**src/rtl/gnrl_ltch_wrctl.sv**
```systemverilog
// Write-port sequencer for a latch-based register file: valid/ready intake, staged data bus,
// and a flop-sourced one-hot latch enable with a WRITE cycle followed by a HOLD cycle.
module gnrl_ltch_wrctl #(
   parameter int unsigned DW      = 32,
   parameter int unsigned NUM     = 32,
   parameter int unsigned AW      = 5,
   parameter bit          R0_ZERO = 1'b1
) (
   input  logic           clk,
   input  logic           rst_n,
   input  logic           i_valid,
   output logic           i_ready,
   input  logic [AW-1:0]  i_addr,
   input  logic [DW-1:0]  i_data,
   output logic [NUM-1:0] o_lden,
   output logic [DW-1:0]  o_dnxt,
   output logic           o_busy,
   output logic           o_wr_err
);

   typedef enum logic [1:0] {StIdle, StWrite, StHold} state_e;

   state_e         state_q, state_d;
   logic [AW-1:0]  addr_q, addr_d;
   logic [DW-1:0]  dnxt_q, dnxt_d;
   logic [NUM-1:0] lden_q, lden_d;
   logic           wr_err_q, wr_err_d;

   logic accept;
   logic addr_in_range;
   logic addr_writable;

   assign i_ready       = (state_q != StWrite);
   assign o_busy        = (state_q != StIdle);
   assign accept        = i_valid & i_ready;
   assign addr_in_range = (32'(i_addr) < NUM);
   assign addr_writable = addr_in_range && !(R0_ZERO && (i_addr == '0));

   always_comb begin
      state_d  = state_q;
      addr_d   = addr_q;
      dnxt_d   = dnxt_q;
      lden_d   = '0;
      wr_err_d = 1'b0;

      unique case (state_q)
         StIdle:  if (accept) state_d = StWrite;
         StWrite: state_d = StHold;
         StHold:  state_d = accept ? StWrite : StIdle;
         default: state_d = StIdle;
      endcase

      // Enable is decoded at accept so it is a clean flop output for the whole WRITE cycle.
      if (accept) begin
         addr_d   = i_addr;
         dnxt_d   = i_data;
         wr_err_d = !addr_in_range;
         for (int unsigned k = 0; k < NUM; k++) begin
            lden_d[k] = addr_writable && (32'(i_addr) == k);
         end
      end
   end

   always_ff @(posedge clk or negedge rst_n) begin
      if (!rst_n) begin
         state_q  <= StIdle;
         addr_q   <= '0;
         dnxt_q   <= '0;
         lden_q   <= '0;
         wr_err_q <= 1'b0;
      end else begin
         state_q  <= state_d;
         addr_q   <= addr_d;
         dnxt_q   <= dnxt_d;
         lden_q   <= lden_d;
         wr_err_q <= wr_err_d;
      end
   end

   assign o_lden   = lden_q;
   assign o_dnxt   = dnxt_q;
   assign o_wr_err = wr_err_q;

   a_valid_known: assert property (@(posedge clk) disable iff (!rst_n) !$isunknown(i_valid))
      else $fatal(1, "i_valid is X out of reset");
   a_lden_onehot0: assert property (@(posedge clk) disable iff (!rst_n) $onehot0(o_lden))
      else $fatal(1, "o_lden is not onehot0");

endmodule

```
**config.mk**
```make
export PLATFORM = ihp-sg13g2
export DESIGN_NAME = gnrl_ltch_wrctl
export DESIGN_NICKNAME = d
export VERILOG_FILES = /design/src/rtl/gnrl_ltch_wrctl.sv
export SDC_FILE = /design/constraint.sdc
export NUM_CORES = 1
export LEC_CHECK = 0
export BUFFER_PORTS_ARGS = -buffer_cell sg13g2_buf_2
export CELL_PAD_IN_SITES_DETAIL_PLACEMENT = 1
export CELL_PAD_IN_SITES_GLOBAL_PLACEMENT = 1
export CORE_AREA = 17 17 124 127
export DETAILED_ROUTE_END_ITERATION = 10
export DIE_AREA = 0 0 141 144
export PLACE_DENSITY = 0.9
export SLEW_MARGIN = 20
export SYNTH_ARGS = -nofsm -noshare
export SYNTH_HDL_FRONTEND = slang
export SYNTH_SLANG_ARGS = --single-unit
```
**constraint.sdc**
```tcl
create_clock -name clk -period 0.9 [get_ports clk]
set_input_delay 0.045 -clock clk [delete_from_list [all_inputs] [get_ports clk]]
set_output_delay 0.045 -clock clk [all_outputs]
set_load 0.005 [all_outputs]
```
# Word-level counts from Yosys, hierarchy flattened
# Index checks and enable logic that the tools add are counted.
dict set report classes {
  bitwise 1
  n_reduce_logical 35
  mux 4
  n_eq_ne 35
}
# operator count
set ops {}
lappend ops {{$eq 5x5->1 const B} 16}
lappend ops {{$eq 5x4->1 const B} 8}
lappend ops {{$mux 32} 1}
lappend ops {{$logic_and 1x1->1} 31}
lappend ops {{$eq 5x3->1 const B} 4}
lappend ops {{$eq 5x2->1 const B} 2}
lappend ops {{$pmux 2 s3} 1}
lappend ops {{$eq 5x1->1 const B} 1}
lappend ops {{$logic_not 5->1} 1}
lappend ops {{$eq 2x1->1 const B} 1}
lappend ops {{$eq 2x2->1 const B} 1}
lappend ops {{$logic_not 2->1} 1}
lappend ops {{$mux 2} 1}
lappend ops {{$ne 2x1->1 const B} 1}
lappend ops {{$ne 2x2->1 const B} 1}
lappend ops {{$reduce_bool 2->1} 1}
lappend ops {{$and 1x1->1} 1}
lappend ops {{$logic_not 1->1} 1}
lappend ops {{$mux 1} 1}
dict set report totals {
  elab_cells 78
  output_inout_bits 67
  register_bits 66
}

# Logic depth before layout (Yosys ltp)
# Gate-level depths: netlist of run 1.
dict set report depth {
  depth_word 4
  mapped_depth 5
}

# Worst setup path after synthesis of run 1
# No wires, ideal clock.
dict set report synth_timing {
  kind {flip-flop to flip-flop}
  start {register state_q[0]}
  end {register dnxt_q[0], in the netlist o_dnxt[0]}
  arrival_ns 0.691
  stages_incl_launch_ff 6
  t_required_ns 0.778
  setup_time_ns 0.122
  path_buffers 1
  setup_slack_ns 0.087
  period_less_slack_ns 0.813
  path_cell_list {dfrbpq_1 > nor2b_2 > inv_4 > nand2_2 > buf_8 > mux2_1}
}
dict set report synth_between {
  elab_chain_len 2
}
# item line_no
set synth_lines {}
lappend synth_lines {{from (decl)} 23} ;# state_e state_q, state_d;
lappend synth_lines {{from (signal assigned)} 66} ;# state_q <= StIdle;
lappend synth_lines {{from (signal assigned)} 72} ;# state_q <= state_d;
lappend synth_lines {{$ne 2x1->1} 33} ;# assign i_ready = (state_q != StWrite);
lappend synth_lines {{net i_ready} 12} ;# output logic i_ready,
lappend synth_lines {{$and 1x1->1} 35} ;# assign accept = i_valid & i_ready;
lappend synth_lines {{to (signal assigned)} 74} ;# dnxt_q <= dnxt_d;
lappend synth_lines {{to (decl)} 25} ;# logic [DW-1:0] dnxt_q, dnxt_d;
# The timed path passes the listed nets, and every way through them passes these cells.
# A chain may end at the register's enable or synchronous reset.

# Final worst setup path of run 1
dict set report layout_timing {
  start {register state_q[0]}
  end {register lden_q[15], in the netlist o_lden[15]}
}
dict set report layout_between {
  elab_chain_len 3
}
# item line_no
set layout_lines {}
lappend layout_lines {{$ne 2x1->1} 33}
lappend layout_lines {{$and 1x1->1} 35}
lappend layout_lines {{$mux 32} 54} ;# if (accept) begin
lappend layout_lines {{net lden_d[15]} 26} ;# logic [NUM-1:0] lden_q, lden_d;
lappend layout_lines {{to (signal assigned)} 75} ;# lden_q <= lden_d;
lappend layout_lines {{to (decl)} 26}
# The timed path passes the listed nets, and every way through them passes these cells.

==> results.cfg, run 1 <==
[clocking]
clock_latency_ps = 330
cts_root_buffer = buf_4
clock_sinks = 65
cts_tree = built
clk_pin_slew_ps = 30
clock_path_buffers = 2
cts_buffers = 17
cts_max_level = 4

[synth]
avgSynthCellArea_sq_um = 27.7
yosys_warnings = 1
netlist_area_sq_um = 4350
yosys.cell_count.top_type = dfrbpq_1
synth_common_cells = dfrbpq_1 (65), mux2_1 (30), nor2_1 (13)
synthTopCellsByArea = dfrbpq_1 (73%), mux2_1 (12%), and2_1 (2.5%), nor2_1 (2.2%), nor2b_1 (2.1%)
ys_seq_area_share_pct = 73.1
postSynthCellCount = 157
yosys_register_bits = 65
synth_top_cell_by_area = dfrbpq_1
synth.distinct_cells = 19
ys.flop_type = dfrbpq_1
synth_top_area_share_pct = 73.1

[timing]
final-hold-violation-count = 0
max_freq_mhz = 1120
maxSlewViolCount = 0
finalSetupViolations = 0
drv_fanout = 1
layout_min_cycle_time_ps = 890
worst_pin_slew_ps = 243
holdWs_ps = 70.6
timing.final.crit_share_pct = 98.9
skew_ps = 5.19
rsz0062_at_grt = yes
setup-tns-final_ps = 0
slew_headroom_pct = 90.3

[worst_setup_path]
worst-path-buf-inv = 4
r2r_slack_ps = 10
cp-endpoint = o_lden[15]$_DFF_PN0_
cpLargestDelayFamily = buffers and inverters
cp.required_ps = 1100
timing.rr.end = o_lden[15]$_DFF_PN0_
reg2reg_depth = 7
critPathLaunchType = register
worstPathMaxFanout = 5
crit_top_cell = buf_2
cp_cell_sequence = nor2b_2 -> inv_4 -> buf_2 -> nand4_1 -> buf_2 -> buf_1 -> nor2_1
path_depth = 7
worstReg2RegStart = state_q[0]$_DFFE_PN0P_
slowest_delay_ps = 180
slowest_stage = dfrbpq_2
cp_data_arrival_time_ps = 1090
critPathLaunch = state_q[0]$_DFFE_PN0P_
critPathKind = register to register
endpoint_kind = register

[status]
status = complete, but fails checks
violations = fanout limit

[layout]
nNetsFinal = 385
drive_gt1_share_pct = 41.6
fillers = 660
final_area_sq_um = 6790
syn2layout_area_growth_pct = 56.0
diodes = 0
post-route-util_pct = 60.2

[die]
dieArea_sq_um = 20300
tap_cells = 0
std_cell_rows = 28
ios = 107
die_w_um = 141
initial_utilization_pct = 38.6
coreArea_sq_um = 11300
die_h_um = 144

[detailed_routing]
wl_um = 10600
ant_nets = 0
route.layer.metal2.wl_um = 6260
vias = 1841
wl_metal3_um = 4230
drc = 0
viasPerCell = 5.14
wl_per_cell_um = 29.6
dr.pass1.iters = 4
drt_iter0_markers = 74
route.metal4.wl_um = 116

[worst_hold_path]
hold_class = input pin to register

[global_route]
grt_first_pass_wirelength_um = 15600
grt_util_all_layers_pct = 7.18
overflow = 0
antenna_found_initial = 0
grt_pass1_vias = 2004
grt_max_degree = 17

[power_and_ir_drop]
powerDensity_nw_per_um2 = 1060
ir_drop_uv = 6930
p_leak_nw = 310

[placed_design]
port_buffers = 104
dpl-instance-area_sq_um = 5500
place.gp.congestion = 0.503
hpwl_um = 7400

[flow_run]
maxCapViolCount = 0
metrics by stage:
| step | setup WS (ps) | instances | power (W) |
|---|---|---|---|
| after floorplan | 86.8 | 158 | 0.00448 |
| after CTS | 7.07 | 352 | 0.00720 |
| final | 9.83 | 358 | 0.00720 |
| after detailed placement | -40.5 | 278 | 0.00485 |
| after global routing | -27.5 | 358 | 0.00747 |
| after global placement | 22.4 | 278 | 0.00482 |
placed cells by master, fill, tap and decap left out, drive strengths merged:
cell,synthesis,final
nand4,4,4
nand2,2,2
nor2b,11,11
nor2,13,13
tielo,1,2
dlygate4sd3,0,38
mux2,32,32
and4,4,4
nor3,2,2
or2,1,1
and2,12,12
nand2b,2,2
inv,3,18
buf,5,152
dfrbpq,65,65
cell type report:
cell class                 count  area (sq um)  share of cell area, %
sequential                    65          3190                   46.9
timing repair buffer         173          2020                   29.7
multi-input combinational     83          1080                   15.9
clock buffer                  17           392                   5.77
clock inverter                15          81.6                   1.20
inverter                       3          21.8                  0.320
tie                            2          14.5                  0.214
worst min path at each step:
stage          startpoint                      to  slack, ps  cells past startpoint
5_1_grt         i_addr[1]    o_lden[17]$_DFF_PN0_         60                      5
3_3_place_gp      i_valid  state_q[0]$_DFFE_PN0P_        230                      2
3_5_place_dp      i_valid  state_q[0]$_DFFE_PN0P_        240                      2
4_1_cts         i_addr[1]    o_lden[17]$_DFF_PN0_         10                      4
6_report        i_addr[1]    o_lden[17]$_DFF_PN0_         70                      5
2_1_floorplan   i_addr[2]     o_lden[1]$_DFF_PN0_        100                      1
report_power, final:
part | internal, W | total (W) | switching [W]
combinational | 0.000477 | 0.000741 | 0.000263
clock | 0.00139 | 0.00223 | 0.000844
sequential | 0.00415 | 0.00423 | 0.0000793
layer usage:
layer | up-vias | global-route usage, % | part of all wire [%]
Metal5 | - | 0 | 0.019
Metal3 | 13 | 10.2 | 40
Metal2 | 852 | 19.4 | 59
Metal1 | 974 | - | -
Metal4 | 2 | 0 | 1.1
cells by family (layout without fill, tap and decap cells):
group,Yosys count,after routing,synth area share [%]
buffers and inverters,8,208,2.46
DFF,65,65,73.1
muxes,32,32,13.4
other,1,2,0.167
and+or+nand+nor,51,51,10.8
registers in the layout, summed over array words and instances, names as in the netlist:
| name | cells |
|---|---|
| o_dnxt | 32 |
| state_q | 2 |
| o_lden | 31 |
worst register-to-register path, stage by stage, from the launching register on:
cell      delay [ps]
dfrbpq_2         180
nor2b_2           90
inv_4             40
buf_2            100
nand4_1          100
buf_2            130
buf_1             80
nor2_1            40
what timing repair did:
action                                  4_1_cts  5_1_grt
hold buffers                                 38        0
gates cloned                                  0        0
endpoints found under the setup margin       18       42
setup buffers                                 4        6
pin swaps                                     2        2
hold endpoints to repair                     47        0
gates resized for setup                       3       11
Power figures use the tool's default switching activity.
==> run 2, diff against run 1 <==
--- a/config.mk
+++ b/config.mk
@@ -12,6 +12,7 @@
 export DETAILED_ROUTE_END_ITERATION = 10
 export DIE_AREA = 0 0 141 144
 export PLACE_DENSITY = 0.9
+export SETUP_SLACK_MARGIN = 0.02
 export SLEW_MARGIN = 20
 export SYNTH_ARGS = -nofsm -noshare
 export SYNTH_HDL_FRONTEND = slang
==> results.cfg, run 2 (same netlist as run 1, synthesis figures left out) <==
[status]
status = complete, but fails checks
violations = fanout limit

[detailed_routing]
vias = 1837
wl_per_cell_um = 29.6
dr.pass1.iters = 4
viasPerCell = 5.15
drt_iter0_markers = 80
wl_um = 10600
drc = 0
ant_nets = 0

[power_and_ir_drop]
p_leak_nw = 312
finalPower_w = 0.00720
powerDensity_nw_per_um2 = 1060
ir_drop_uv = 6920

[die]
std_cell_rows = 28
coreArea_sq_um = 11300
initial_utilization_pct = 38.6
dieArea_sq_um = 20300
tap_cells = 0
die_w_um = 141
die_h_um = 144
ios = 107

[flow_run]
maxCapViolCount = 0

[layout]
final_cell_mix = buf_2 (112), dfrbpq_1 (64), dlygate4sd3_1 (38)
nNetsFinal = 384
largest_register_ffs = 32
drive_gt1_share_pct = 42.3
final_cells = 357
syn2layout_area_growth_pct = 56.0
final_common_cell = buf_2
final_area_sq_um = 6790
diodes = 0

[timing]
setup-tns-final_ps = 0
finalSetupViolations = 0
skew_ps = 4.88
layout_min_cycle_time_ps = 890
maxSlewViolCount = 0
worst_pin_slew_ps = 260
drv_fanout = 1
final-hold-violation-count = 0
slew_headroom_pct = 89.6
max_freq_mhz = 1120
rsz0062_at_grt = yes
timing.final.crit_share_pct = 98.9

[worst_setup_path]
timing.rr.end = o_lden[15]$_DFF_PN0_
critPathLaunchType = register
reg2reg_depth = 7
endpoint_kind = register
cp.required_ps = 1100
worstReg2RegStart = state_q[0]$_DFFE_PN0P_
r2r_slack_ps = 10
critPathKind = register to register
cp_data_arrival_time_ps = 1090
worstPathMaxFanout = 5

[worst_hold_path]
holdPathStages = 5
min_to = o_lden[17]$_DFF_PN0_
hold_class = input pin to register
hp-start = i_addr[1]

[global_route]
grt_util_all_layers_pct = 7.16
grt_first_pass_wirelength_um = 15500
overflow = 0
antenna_found_initial = 0
grt_max_degree = 17
grt_pass1_vias = 2029

[placed_design]
hpwl_um = 7400
port_buffers = 104
dp_cells = 278
dpl-instance-area_sq_um = 5500
place.gp.congestion = 0.503

[clocking]
cts_max_level = 4
cts_tree = built
cts_buffers = 17
clk_pin_slew_ps = 30
clock_sinks = 65
clock_path_buffers = 2
clock_latency_ps = 330
cts_root_buffer = buf_4
==> run 2: worst max path at each step <==
stage                           startpoint                     end  slack (ps)
floorplan           state_q[0]$_DFFE_PN0P_   o_dnxt[0]$_DFFE_PN0P_          90
global placement    state_q[0]$_DFFE_PN0P_    o_lden[28]$_DFF_PN0_          20
detailed placement  state_q[0]$_DFFE_PN0P_     o_lden[3]$_DFF_PN0_         -40
CTS                 state_q[0]$_DFFE_PN0P_  o_dnxt[22]$_DFFE_PN0P_          30
global route        state_q[0]$_DFFE_PN0P_    o_lden[15]$_DFF_PN0_         -30
finish              state_q[0]$_DFFE_PN0P_    o_lden[15]$_DFF_PN0_          10
==> run 2: power breakdown <==
part	internal, W	total [W]	switching [W]
clock network	0.00139	0.00223	0.000843
logic	0.000477	0.000740	0.000263
registers	0.00415	0.00423	0.0000796
total	0.00602	0.00720	0.00119
==> run 2: worst max-delay path, stage by stage (launching register included) <==
cell and delay, ps:
dfrbpq_2 180, nor2b_2 90, inv_4 40, buf_2 90
nand4_1 100, buf_2 130, buf_1 80, nor2_1 40
==> run 2: through the flow <==
stage	utilization, %	worst slack (ps)	hold WS, ps
final	60.2	9.78	69.6
after CTS	59.3	27.4	14.2
after detailed placement	48.8	-40.5	235
after floorplan	-	86.8	103
after global placement	48.8	22.4	233
after global routing	60.2	-28.6	64.9
==> run 2: area by class of cell <==
class / instances / area [sq um]
fillers: 654 / 4490
flip-flops and latches: 65 / 3190
repair buffers: 172 / 2020
multi-input cells: 83 / 1080
clock buffers: 17 / 392
clock inverters: 15 / 81.6
inverters: 3 / 21.8
tie cells: 2 / 14.5
==> run 2: metal layers <==
| metal | share of wire (%) | vias to the layer above | routed length [um] | global-route usage (%) |
|---|---|---|---|---|
| Metal4 | 0.91 | 2 | 96 | 0 |
| Metal3 | 40 | 15 | 4200 | 10.3 |
| Metal1 | - | 976 | - | - |
| Metal5 | 0.0095 | - | 1 | 0 |
| Metal2 | 59 | 844 | 6280 | 19.2 |
==> run 2: what timing repair did <==
item	CTS	global route
endpoints found under the setup margin	39	45
hold endpoints to repair	47	0
pin swaps	2	5
setup buffers	7	2
hold buffers	38	0
resized for setup	4	12
==> run 3, diff against run 2 <==
--- a/config.mk
+++ b/config.mk
@@ -8,9 +8,9 @@
 export BUFFER_PORTS_ARGS = -buffer_cell sg13g2_buf_2
 export CELL_PAD_IN_SITES_DETAIL_PLACEMENT = 1
 export CELL_PAD_IN_SITES_GLOBAL_PLACEMENT = 1
-export CORE_AREA = 17 17 124 127
+export CORE_AREA = 17 17 113 140
 export DETAILED_ROUTE_END_ITERATION = 10
-export DIE_AREA = 0 0 141 144
+export DIE_AREA = 0 0 130 157
 export PLACE_DENSITY = 0.9
 export SETUP_SLACK_MARGIN = 0.02
 export SLEW_MARGIN = 20
==> results.cfg, run 3 (same netlist as run 1, synthesis figures left out) <==
[layout]
syn2layout_area_growth_pct = 55.6
multi_input_area_sq_um = 1060
largest_register_ffs = 32
nNetsFinal = 390
fillers = 690
diodes = 0
final_cell_mix = buf_2 (111), dfrbpq_1 (65), dlygate4sd3_1 (39)
final_common_cell = buf_2
final_area_sq_um = 6780
drive_gt1_share_pct = 39.4
seq_area_sq_um = 3180

[detailed_routing]
drt_iter0_markers = 75
viasPerCell = 5.11
vias = 1856
wl_per_cell_um = 30.2
ant_nets = 0
drc = 0
wl_um = 10900
dr.pass1.iters = 4

[worst_setup_path]
path_depth = 6
critPathKind = register to register
cp_cell_sequence = nor2b_2 -> inv_4 -> nand2_2 -> buf_8 -> buf_2 -> mux2_1
slowest_stage = dfrbpq_1
endpoint_kind = register
worst-path-buf-inv = 3
cp.required_ps = 1110
slowest_delay_ps = 180
timing.rr.end = o_dnxt[30]$_DFFE_PN0P_
worstPathMaxFanout = 7
worstReg2RegStart = state_q[0]$_DFFE_PN0P_
cpLargestDelayFamily = buffers and inverters
reg2reg_depth = 6
r2r_slack_ps = -3
cp_data_arrival_time_ps = 1110
critPathLaunchType = register

[clocking]
cts_max_level = 4
clock_sinks = 65
cts_buffers = 17
clock_path_buffers = 2
cts_tree = built
clk_pin_slew_ps = 30
clock_latency_ps = 330
cts_root_buffer = buf_4

[timing]
drv_fanout = 1
layout_setup_ws_ps = -3.09
finalSetupViolations = 3
rsz0062_at_grt = yes
maxSlewViolCount = 0
timing.final.crit_share_pct = 100
layout_min_cycle_time_ps = 903
final-hold-violation-count = 0
skew_ps = 4.00
slew_headroom_pct = 90.3
max_freq_mhz = 1110
setup-tns-final_ps = -5.72
worst_pin_slew_ps = 243

[die]
dieArea_sq_um = 20400
die_w_um = 130
die_h_um = 157
tap_cells = 0
std_cell_rows = 32
coreArea_sq_um = 11600
ios = 107
initial_utilization_pct = 37.7

[power_and_ir_drop]
powerDensity_nw_per_um2 = 1060
ir_drop_uv = 6350
finalPower_w = 0.00721
p_leak_nw = 326

[status]
violations = fanout limit, setup timing
status = complete, but fails checks

[global_route]
grt_pass1_vias = 1981
antenna_found_initial = 0
grt_first_pass_wirelength_um = 16000
overflow = 0
grt_util_all_layers_pct = 7.63
grt_max_degree = 17

[placed_design]
port_buffers = 104
place.gp.congestion = 0.543
place_ws_ps = 11.4
dpl-instance-area_sq_um = 5540
hpwl_um = 7560

[worst_hold_path]
min_to = state_q[0]$_DFFE_PN0P_
hp-start = i_valid
hold_class = input pin to register
holdPathStages = 3

[flow_run]
maxCapViolCount = 0
==> run 3: worst reg2reg max path, stage by stage, from the launching register on <==
cell      delay (ps)
dfrbpq_1         180
nor2b_2          140
inv_4             60
nand2_2           60
buf_8             90
buf_2             90
mux2_1           160
==> run 3: worst max path at each step <==
stage / end / startpoint / slack, ps
6_report: o_dnxt[30]$_DFFE_PN0P_ / state_q[0]$_DFFE_PN0P_ / -3
3_5_place_dp: o_dnxt[23]$_DFFE_PN0P_ / state_q[0]$_DFFE_PN0P_ / 10
3_3_place_gp: o_dnxt[23]$_DFFE_PN0P_ / state_q[0]$_DFFE_PN0P_ / 30
5_1_grt: o_dnxt[7]$_DFFE_PN0P_ / state_q[0]$_DFFE_PN0P_ / -40
4_1_cts: o_dnxt[23]$_DFFE_PN0P_ / state_q[0]$_DFFE_PN0P_ / 20
2_1_floorplan: o_dnxt[0]$_DFFE_PN0P_ / state_q[0]$_DFFE_PN0P_ / 90
==> run 3: repair_timing <==
action	CTS	global route
resized for setup	2	7
hold endpoints to repair	47	2
setup endpoints to repair	5	32
hold buffers	38	1
pin swaps	1	4
setup buffers	2	7
==> run 3: final cells by class <==
class / instances / share of cell area [%]
clock buffer: 17 / 5.78
clock inverter: 15 / 1.20
inverter: 3 / 0.321
multi-input combinational: 83 / 15.7
sequential: 65 / 47.0
tie: 2 / 0.214
timing repair buffer: 178 / 29.8
==> run 3: metal layers <==
| layer | global-route usage, % | wire length (um) | vias to the layer above |
|---|---|---|---|
| Metal2 | 23.3 | 7020 | 851 |
| Metal5 | 0 | 0 | - |
| Metal3 | 9.22 | 3650 | 28 |
| Metal1 | - | - | 977 |
| Metal4 | 0.191 | 276 | 0 |
==> run 3: stage by stage <==
| step | hold WS (ps) | util [%] | cells |
|---|---|---|---|
| floorplan | 103 | - | 158 |
| global placement | 226 | 47.9 | 283 |
| detailed placement | 229 | 47.9 | 283 |
| CTS | 3.23 | 57.6 | 355 |
| global route | 256 | 58.7 | 363 |
| finish | 273 | 58.7 | 363 |
==> run 3: where the power goes <==
| group | internal (W) | switching (W) | total, W |
|---|---|---|---|
| Sequential | 0.00415 | 0.0000815 | 0.00423 |
| Clock | 0.00139 | 0.000840 | 0.00223 |
| Combinational | 0.000472 | 0.000274 | 0.000746 |
| Total | 0.00601 | 0.00119 | 0.00721 |
